## src/rtl/mem_unit_if.sv

```systemverilog
// Data-memory request/acknowledge bus between the MEM pipeline stage and data memory.
// The master issues one request at a time and holds it until ack or abort.
interface mem_unit_if #(
    parameter int ADDR_W = 16
);
    logic              mem_req;
    logic              mem_we;
    logic [ADDR_W-1:0] mem_addr;
    logic [31:0]       mem_wdata;
    logic [31:0]       mem_rdata;
    logic              mem_ack;

    modport master (
        output mem_req, mem_we, mem_addr, mem_wdata,
        input  mem_rdata, mem_ack
    );

    modport slave (
        input  mem_req, mem_we, mem_addr, mem_wdata,
        output mem_rdata, mem_ack
    );
endinterface

```

## src/rtl/mem_unit.sv

```systemverilog
// Tronsistor MEM stage: EX/MEM and MEM/WB registers plus a req/ack data-memory FSM
// that stalls upstream while an access is outstanding and aborts after TIMEOUT cycles.
module mem_unit #(
    parameter int ADDR_W  = 16,
    parameter int TIMEOUT = 16
) (
    input  logic        clk,
    input  logic        rst,
    input  logic        valid_in,
    input  logic        RegWrite_in,
    input  logic        MemWrite_in,
    input  logic        MemRead_in,
    input  logic        MemToReg_in,
    input  logic        MemSrc_in,
    input  logic [4:0]  DestReg_in,
    input  logic [31:0] EX_out,
    input  logic [31:0] MemWrite_data,
    output logic        stall,
    mem_unit_if.master  mem,
    output logic        mem_err,
    output logic        fwd_RegWrite,
    output logic [4:0]  fwd_DestReg,
    output logic [31:0] fwd_data,
    output logic        WB_valid,
    output logic        WB_RegWrite,
    output logic [4:0]  WB_DestReg,
    output logic [31:0] WB_data
);
    localparam int CNT_W = (TIMEOUT > 2) ? $clog2(TIMEOUT) : 1;
    localparam logic [CNT_W-1:0] CNT_LAST = CNT_W'(TIMEOUT - 1);

    typedef enum logic {IDLE, ACCESS} state_t;

    state_t            state_q, state_d;
    logic [CNT_W-1:0]  cnt_q, cnt_d;

    logic              exm_valid_q, exm_valid_d;
    logic              exm_regwrite_q, exm_regwrite_d;
    logic              exm_memtoreg_q, exm_memtoreg_d;
    logic              exm_mem_q, exm_mem_d;
    logic [4:0]        exm_dest_q, exm_dest_d;
    logic [31:0]       exm_data_q, exm_data_d;

    logic              req_q, req_d;
    logic              we_q, we_d;
    logic [ADDR_W-1:0] addr_q, addr_d;
    logic [31:0]       wdata_q, wdata_d;
    logic              err_q, err_d;
    logic              stall_q, stall_d;

    logic              wb_valid_q, wb_valid_d;
    logic              wb_regwrite_q, wb_regwrite_d;
    logic [4:0]        wb_dest_q, wb_dest_d;
    logic [31:0]       wb_data_q, wb_data_d;

    logic              is_mem;
    logic [ADDR_W-1:0] sel_addr;
    logic [31:0]       sel_wdata;

    // MemSrc swaps the operands so stack pushes address through the store-data path.
    assign sel_addr  = MemSrc_in ? MemWrite_data[ADDR_W-1:0] : EX_out[ADDR_W-1:0];
    assign sel_wdata = MemSrc_in ? EX_out : MemWrite_data;
    assign is_mem    = valid_in & (MemRead_in | MemWrite_in);

    always_comb begin
        state_d        = state_q;
        cnt_d          = cnt_q;
        exm_valid_d    = exm_valid_q;
        exm_regwrite_d = exm_regwrite_q;
        exm_memtoreg_d = exm_memtoreg_q;
        exm_mem_d      = exm_mem_q;
        exm_dest_d     = exm_dest_q;
        exm_data_d     = exm_data_q;
        req_d          = req_q;
        we_d           = we_q;
        addr_d         = addr_q;
        wdata_d        = wdata_q;
        err_d          = err_q;
        wb_valid_d     = 1'b0;
        wb_regwrite_d  = wb_regwrite_q;
        wb_dest_d      = wb_dest_q;
        wb_data_d      = wb_data_q;

        case (state_q)
            IDLE: begin
                exm_valid_d    = valid_in;
                exm_regwrite_d = RegWrite_in;
                exm_memtoreg_d = MemToReg_in;
                exm_mem_d      = is_mem;
                exm_dest_d     = DestReg_in;
                exm_data_d     = EX_out;
                // A valid mem op never reaches here: it always leaves via ACCESS.
                if (exm_valid_q && !exm_mem_q) begin
                    wb_valid_d    = 1'b1;
                    wb_regwrite_d = exm_regwrite_q;
                    wb_dest_d     = exm_dest_q;
                    wb_data_d     = exm_data_q;
                end
                if (is_mem) begin
                    state_d = ACCESS;
                    req_d   = 1'b1;
                    we_d    = MemWrite_in;
                    addr_d  = sel_addr;
                    wdata_d = sel_wdata;
                    cnt_d   = '0;
                end
            end
            ACCESS: begin
                if (mem.mem_ack) begin
                    wb_valid_d    = 1'b1;
                    wb_regwrite_d = exm_regwrite_q;
                    wb_dest_d     = exm_dest_q;
                    wb_data_d     = exm_memtoreg_q ? mem.mem_rdata : exm_data_q;
                    exm_valid_d   = 1'b0;
                    req_d         = 1'b0;
                    state_d       = IDLE;
                end else if (cnt_q == CNT_LAST) begin
                    err_d       = 1'b1;
                    req_d       = 1'b0;
                    exm_valid_d = 1'b0;
                    state_d     = IDLE;
                end else begin
                    cnt_d = cnt_q + 1'b1;
                end
            end
            default: state_d = IDLE;
        endcase

        stall_d = (state_d == ACCESS);
    end

    always_ff @(posedge clk or posedge rst) begin
        if (rst) begin
            state_q        <= IDLE;
            cnt_q          <= '0;
            exm_valid_q    <= 1'b0;
            exm_regwrite_q <= 1'b0;
            exm_memtoreg_q <= 1'b0;
            exm_mem_q      <= 1'b0;
            exm_dest_q     <= '0;
            exm_data_q     <= '0;
            req_q          <= 1'b0;
            we_q           <= 1'b0;
            addr_q         <= '0;
            wdata_q        <= '0;
            err_q          <= 1'b0;
            stall_q        <= 1'b0;
            wb_valid_q     <= 1'b0;
            wb_regwrite_q  <= 1'b0;
            wb_dest_q      <= '0;
            wb_data_q      <= '0;
        end else begin
            state_q        <= state_d;
            cnt_q          <= cnt_d;
            exm_valid_q    <= exm_valid_d;
            exm_regwrite_q <= exm_regwrite_d;
            exm_memtoreg_q <= exm_memtoreg_d;
            exm_mem_q      <= exm_mem_d;
            exm_dest_q     <= exm_dest_d;
            exm_data_q     <= exm_data_d;
            req_q          <= req_d;
            we_q           <= we_d;
            addr_q         <= addr_d;
            wdata_q        <= wdata_d;
            err_q          <= err_d;
            stall_q        <= stall_d;
            wb_valid_q     <= wb_valid_d;
            wb_regwrite_q  <= wb_regwrite_d;
            wb_dest_q      <= wb_dest_d;
            wb_data_q      <= wb_data_d;
        end
    end

    assign stall         = stall_q;
    assign mem.mem_req   = req_q;
    assign mem.mem_we    = we_q;
    assign mem.mem_addr  = addr_q;
    assign mem.mem_wdata = wdata_q;
    assign mem_err       = err_q;
    assign fwd_RegWrite  = exm_valid_q & exm_regwrite_q;
    assign fwd_DestReg   = exm_dest_q;
    assign fwd_data      = exm_data_q;
    assign WB_valid      = wb_valid_q;
    assign WB_RegWrite   = wb_regwrite_q;
    assign WB_DestReg    = wb_dest_q;
    assign WB_data       = wb_data_q;
endmodule

```

## src/flat_wrapper.sv

```systemverilog
// flat-port wrapper written by rule: the top's interface ports become plain ports
module mem_unit_flat 
#(
    parameter int ADDR_W  = 16,
    parameter int TIMEOUT = 16
)
  (clk, rst, valid_in, RegWrite_in, MemWrite_in, MemRead_in, MemToReg_in, MemSrc_in, DestReg_in, EX_out, MemWrite_data, stall, mem_err, fwd_RegWrite, fwd_DestReg, fwd_data, WB_valid, WB_RegWrite, WB_DestReg, WB_data, mem_mem_req, mem_mem_we, mem_mem_addr, mem_mem_wdata, mem_mem_rdata, mem_mem_ack);
  mem_unit_if #(.ADDR_W(ADDR_W)) mem_i ();
  input  logic clk;
  input  logic rst;
  input  logic valid_in;
  input  logic RegWrite_in;
  input  logic MemWrite_in;
  input  logic MemRead_in;
  input  logic MemToReg_in;
  input  logic MemSrc_in;
  input  logic [4:0] DestReg_in;
  input  logic [31:0] EX_out;
  input  logic [31:0] MemWrite_data;
  output logic stall;
  output logic mem_err;
  output logic fwd_RegWrite;
  output logic [4:0] fwd_DestReg;
  output logic [31:0] fwd_data;
  output logic WB_valid;
  output logic WB_RegWrite;
  output logic [4:0] WB_DestReg;
  output logic [31:0] WB_data;
  output wire logic [$bits(mem_i.mem_req)-1:0] mem_mem_req;
  output wire logic [$bits(mem_i.mem_we)-1:0] mem_mem_we;
  output wire logic [$bits(mem_i.mem_addr)-1:0] mem_mem_addr;
  output wire logic [$bits(mem_i.mem_wdata)-1:0] mem_mem_wdata;
  input wire logic [$bits(mem_i.mem_rdata)-1:0] mem_mem_rdata;
  input wire logic [$bits(mem_i.mem_ack)-1:0] mem_mem_ack;
  assign mem_mem_req = mem_i.mem_req;
  assign mem_mem_we = mem_i.mem_we;
  assign mem_mem_addr = mem_i.mem_addr;
  assign mem_mem_wdata = mem_i.mem_wdata;
  assign mem_i.mem_rdata = mem_mem_rdata;
  assign mem_i.mem_ack = mem_mem_ack;
  mem_unit #(.ADDR_W(ADDR_W), .TIMEOUT(TIMEOUT)) u_core (.clk(clk), .rst(rst), .valid_in(valid_in), .RegWrite_in(RegWrite_in), .MemWrite_in(MemWrite_in), .MemRead_in(MemRead_in), .MemToReg_in(MemToReg_in), .MemSrc_in(MemSrc_in), .DestReg_in(DestReg_in), .EX_out(EX_out), .MemWrite_data(MemWrite_data), .stall(stall), .mem(mem_i), .mem_err(mem_err), .fwd_RegWrite(fwd_RegWrite), .fwd_DestReg(fwd_DestReg), .fwd_data(fwd_data), .WB_valid(WB_valid), .WB_RegWrite(WB_RegWrite), .WB_DestReg(WB_DestReg), .WB_data(WB_data));
endmodule
```

## config.mk

```make
export PLATFORM = asap7
export DESIGN_NAME = mem_unit_flat
export DESIGN_NICKNAME = d
export VERILOG_FILES = /design/src/rtl/mem_unit_if.sv /design/src/rtl/mem_unit.sv /design/src/flat_wrapper.sv
export SDC_FILE = /design/constraint.sdc
export NUM_CORES = 1
export LEC_CHECK = 0
export ABC_AREA = 1
export BUFFER_PORTS_ARGS = -buffer_cell BUFx2_ASAP7_75t_R
export CAP_MARGIN = 20
export CORE_MARGIN = 1
export CORE_UTILIZATION = 54
export CORNER = TC
export CTS_CLUSTER_DIAMETER = 15
export DETAILED_ROUTE_END_ITERATION = 10
export PLACE_DENSITY_LB_ADDON = 0.12
export SLEW_MARGIN = 5
export SYNTH_ARGS = -nofsm -noshare
export SYNTH_HDL_FRONTEND = slang
export SYNTH_SLANG_ARGS = --single-unit
```

## constraint.sdc

```tcl
# times in ps, capacitances in fF
create_clock -name clk -period 530 [get_ports clk]
set_input_delay 79.5 -clock clk [delete_from_list [all_inputs] [get_ports clk]]
set_output_delay 79.5 -clock clk [all_outputs]
set_load 5 [all_outputs]
```

## Yosys cells after proc, flatten, opt, wreduce, memory -nomap -nowiden

Cells that the tools add are included.

| storage, ports and cells | value |
|---|---|
| output and inout bits | 129 |
| logic and storage cells | 65 |
| flip-flop bits (word level) | 136 |
| input bits | 110 |

| operators by class | value |
|---|---|
| reductions and logical operators | 7 |
| multiplexer cells | 28 |
| bitwise logic cells | 5 |
| $add $sub $neg | 1 |
| equal/unequal tests | 7 |

Operators with widths:

| cell | count |
|---|---|
| 2-to-1 mux 32 bit | 4 |
| case mux 32 bit (2 select lines) | 1 |
| 2-to-1 mux 16 bit | 1 |
| 2-to-1 mux 4 bit | 3 |
| 2-to-1 mux 1 bit | 10 |
| 2-to-1 mux 5 bit | 2 |
| case mux 1 bit (2 select lines) | 5 |
| case mux 5 bit (2 select lines) | 1 |
| case mux 4 bit (2 select lines) | 1 |
| != test 2 bit (second input constant) | 3 |
| AND reduction 2 bit | 3 |
| AND reduction 3 bit | 2 |
| adder 4 x 1 -> 4 bit (second input constant) | 1 |
| equality test 4 bit (second input constant) | 1 |
| != test 2 x 1 -> 1 bit (second input constant) | 2 |
| != test 3 bit (second input constant) | 1 |
| AND 1 bit | 2 |
| inverter 1 bit | 2 |
| logical AND 1 bit | 1 |
| zero test 1 bit | 1 |
| OR 1 bit | 1 |

## Longest topological paths before layout

| depth | value |
|---|---|
| word-level depth | 4 |
| gate-level depth with buffers | 7 |
| mapped depth without buffers | 5 |

## Worst setup path before layout

No wires, ideal clock.

| timing | value |
|---|---|
| kind | flip-flop to flip-flop |
| from | reg u_core.state_q |
| to | reg u_core.wb_dest_q[0] (netlist: u_core.WB_DestReg[0]) |
| data required time | 501.4 ps |
| stages on the path, launching flop included | 7 |
| data arrival time | 189.6 ps |
| path buffers | 3 |
| library setup time | 28.6 ps |
| setup slack | 311.8 ps |
| period minus slack after synthesis | 218.2 ps |
| cells stage by stage | DFFASRHQNx1 > BUFx6f > OA21x2 > BUFx3 > BUFx3 > OAI21x1 > OAI21x1 |

| between the ends | value |
|---|---|
| longest elaborated chain between the ends | 3 |
| elaborated cells on any way between the ends | 5 |
| those cells by class | eq/ne (2); mux (1); bitwise (1); reduce/logical (1) |

RTL lines:

| element | line | text |
|---|---|---|
| from (decl) | mem_unit.sv:34 | `state_t state_q, state_d;` |
| from (signal assigned) | mem_unit.sv:153 | `state_q <= state_d;` |
| inverter 1 bit (no source line) | - |  |
| != test 2 x 1 -> 1 bit (no source line) | - |  |
| AND reduction 2 bit (no source line) | - |  |
| to (signal assigned) | mem_unit.sv:169 | `wb_dest_q <= wb_dest_d;` |
| to (decl) | mem_unit.sv:53 | `logic [4:0] wb_dest_q, wb_dest_d;` |

Several ways; a longest one is shown, not always the timed one.
A chain may end at the register's enable or synchronous reset.

==> results <==
- The run finished with clean final reports.
- The layout-stage area growth over the synthesis result is 26.3%.
- The number of hold buffers added after CTS was 0.
- The depth of the worst register-to-register path is 5.
- The number of cells in the finished layout apart from fillers is 1,243.
- For this run, the number of Yosys warnings is 1.
- The final clock period utilization by the worst path is 0.769.
- The first detailed-routing pass ran for 4 iterations.
- The cell area that synthesis handed to floorplanning was 105 µm².
- Measured along the x axis, the die boundary spans 16.0 µm.
- The cell type contributing the most total cell area after synthesis is DFFASRHQNx1_ASAP7_75t_R.
- Setup violations remaining at the end of the flow were counted as 0.
- The power per cell area is 9560 nW/µm².
- The critical path runs through a total of 3 cells.
- The cell family contributing the most delay on the critical path is buffers and inverters.
- The worst path needs 407 ps of the cycle, external delays included.
- The count of buffers from port buffering is 238.
- In this run, placement finished with an instance count of 1,212.
- In the final layout, the share of cells above drive strength 1 is 0.335.
- Across the run, the number of max-cap violations was 0.
- Measured along the y axis, the die boundary spans 16.0 µm.
- The clock insertion delay at the later pin of the skew report is 84 ps.
- The setup TNS after final layout is 0 ps.
- After clock tree synthesis, the setup repair step added 0 buffers.
- Ranked by total cell area, the synthesized netlist is headed by DFFASRHQNx1_ASAP7_75t_R (49%), AO21x1_ASAP7_75t_R (10%), OAI21x1_ASAP7_75t_R (9.2%).
- The number of different library cells used by synthesis comes to 22.
- The critical register-to-register path startpoint is u_core.state_q.
- The routed length on M2 is 804 µm.
- The type of the most critical hold path is input port to flop.
- In this run the deepest clock path goes through 2 buffers.
- The maximum clock skew at final layout is 4.90 ps.
- For flop-to-flop paths, the worst setup slack is 160 ps.
- The via count of the first global-routing pass is 7,177.
- The post-detailed-route wirelength per cell is 1.84 µm.
- The worst path required time is 451 ps.
- The clock buffer count from CTS is 17.
- Routability-driven placement finished with a final weighted congestion of 0.565.
- After clock tree synthesis, the clock-pin slew on the worst setup and hold paths is 16 ps.
- The kind of end point of the critical path is a primary output.
- The clock root buffer master is BUFx4_ASAP7_75t_R.
- INVx1_ASAP7_75t_R is the most common cell in the netlist.
- In this design, the stage delay of the slowest critical-path cell is 83 ps.
- After synthesis, the mean cell area works out to 0.136 µm².
- For the pin with the worst max-slew slack, the measured transition is 266 ps.
- The final route contains 7,793 vias.
- Post-CTS repair changed the size of 0 cells.
- The signal on the critical path passes through BUFx3 > INVx2 > BUFx2.
- Detailed routing placed a total of 278 µm of wire on M4.
- Counting every instance in the synthesized netlist gives 777.
- Entering global routing, the biggest net connects 93 pins.
- CTS built an H-tree with a depth of 4.
- Of all flip-flops after synthesis, the portion carrying an async set or reset was 1.00.
- The HPWL reported at the end of detailed placement is 1680 µm.
- The placement row count is 51.
- The TritonCTS clock tree is built.
- The slowest stage of the critical path belongs to the cell DFFASRHQNx1_ASAP7_75t_R.
- The leakage power is 86.8 nW.
- Setup repair after global routing left no endpoint under its margin.
- By count the netlist is led by INVx1_ASAP7_75t_R (138), DFFASRHQNx1_ASAP7_75t_R (136), AO21x1_ASAP7_75t_R (126).
- In the final design database the tool counted 1,239 nets.
- In this run the worst setup path terminates at stall.
- The final antenna diode count is 0.
- The first routing iteration left 204 violations.
- The starting density of the core is 0.549.
- The total I/O pin count is 239.
- The endpoint identified for the worst register-to-register timing path is u_core.WB_data[24].
- The via density per instance is 6.27.
- The source of the critical timing path is u_core.state_q.
- The fmax is 2.45 GHz.
- Data arrives at the worst endpoint at 328 ps.
- The length of routed M3 wiring is 1080 µm.
- The total design power is 1.27 mW.
- The final hold violation count is 0.
- The final count of pins violating max slew is 0.
- The floorplan step defined a die boundary enclosing 255 µm².
- For this run, the total global-route usage over all layers was measured as 0.110.
- In this run the remaining antenna-violating nets after routing total 0.
- The routed design has 2290 µm of wire.
- The wire length of the first global-routing pass is 3630 µm.
- Global routing finished with a remaining overflow of 0.
- STA classifies the critical path startpoint as a flop.
- For this design, the sink count on the clock tree is 136.
- The critical path is of the flop to primary output type.
- Of the synthesized area, sequential elements account for 0.489.
- The share of synthesized area in the top cell type comes to 0.489.
- Headroom to the max-slew limit came out at 0.167.
- The synthesis-stage register bit count is 136.
- The largest fanout on the critical path is 51.
- The top flip-flop cell by instance count after synthesis is DFFASRHQNx1_ASAP7_75t_R.
- The final routed DRC violation total is 0.
- The combined buffer and inverter count along the critical path is 3.
- In this run the standard cell core region covers 192 µm².
- IR analysis of the VDD net gives a maximum drop of 2.86 mV.
[worst register-to-register path: stages (launching register included)]
cell and delay, ps:
DFFASRHQNx1_ASAP7_75t_R 83, BUFx3_ASAP7_75t_R 61, NOR2x1_ASAP7_75t_R 44, BUFx6f_ASAP7_75t_R 40
OA21x2_ASAP7_75t_R 104, OAI21x1_ASAP7_75t_R 14
[worst min path at each step]
| stage | start | to | slack [ps] | cells past startpoint |
|---|---|---|---|---|
| 3_3_place_gp | u_core.mem_err | u_core.mem_err | 57 | 1 |
| 3_5_place_dp | u_core.mem_err | u_core.mem_err | 58 | 1 |
| 6_report | DestReg_in[0] | u_core.fwd_DestReg[0] | 14 | 2 |
| 5_1_grt | DestReg_in[3] | u_core.fwd_DestReg[3] | 8 | 2 |
| 4_1_cts | DestReg_in[0] | u_core.fwd_DestReg[0] | 12 | 2 |
| 2_1_floorplan | u_core.mem_err | u_core.mem_err | 54 | 1 |
[where the power goes]
group / leakage, nW / switching [mW] / internal (mW)
clock: 7.04 / 0.126 / 0.168
sequential: 23.2 / 0.0532 / 0.378
combinational: 56.5 / 0.353 / 0.195
[area by class of cell]
cell class,instances,area [µm²]
Inverter,140,6.20
Multi-Input combinational cell,449,43.1
Tap cell,102,2.97
Tie cell,136,5.95
Clock inverter,10,0.816
Sequential cell,136,51.6
Timing Repair Buffer,249,18.4
Fill cell,1129,58.7
Clock buffer,21,4.13
[routing by layer]
layer  global-route usage  share of wire
M3                  0.210           0.47
M5                 0.0421          0.055
M2                  0.244           0.35
M6                      0              0
M4                 0.0488           0.12
M7                      0              0
[kinds of logic (layout without fill, tap and decap cells)]
family          Yosys count  after routing  synth area share
compound gates          262            262             0.251
buf+inv                 191            420             0.102
flops                   136            136             0.489
other cells               1            136          0.000415
simple gates            187            187             0.158
[placed cells by master, fill, tap and decap left out]
master,count
AO21x2_ASAP7_75t_R,10
DFFASRHQNx1_ASAP7_75t_R,136
OR2x2_ASAP7_75t_R,1
OA21x2_ASAP7_75t_R,33
AOI21x1_ASAP7_75t_R,6
NAND2x1_ASAP7_75t_R,38
BUFx2_ASAP7_75t_R,238
AOI211x1_ASAP7_75t_R,2
NAND2x2_ASAP7_75t_R,2
INVx4_ASAP7_75t_R,5
BUFx8_ASAP7_75t_R,2
BUFx10_ASAP7_75t_R,18
TIEHIx1_ASAP7_75t_R,136
AND2x2_ASAP7_75t_R,50
AO22x1_ASAP7_75t_R,1
NOR2x2_ASAP7_75t_R,3
INVx5_ASAP7_75t_R,1
INVx2_ASAP7_75t_R,2
OAI21x1_ASAP7_75t_R,83
NOR2x1_ASAP7_75t_R,93
AOI22x1_ASAP7_75t_R,1
INVx3_ASAP7_75t_R,5
BUFx3_ASAP7_75t_R,9
INVx1_ASAP7_75t_R,137
BUFx6f_ASAP7_75t_R,2
AO21x1_ASAP7_75t_R,126
BUFx4_ASAP7_75t_R,1
[state kept, by name (all words and copies together) (netlist names), 4 cells and up]
name                  cells
u_core.cnt_q              4
u_core.WB_data           32
u_core.WB_DestReg         5
u_core.fwd_data          32
u_core.mem.mem_addr      16
u_core.fwd_DestReg        5
u_core.mem.mem_wdata     32
[metrics by stage]
step	util	hold WS (ps)	instance area, µm²	setup WS (ps)
after global placement	0.668	57.0	128	189
after detailed placement	0.668	58.0	128	188
after floorplan	-	53.7	111	83.4
after CTS	0.694	12.5	133	115
final	0.694	14.3	133	123
after global routing	0.694	8.12	133	109
Note: power is estimated with default switching activity, not from simulation.
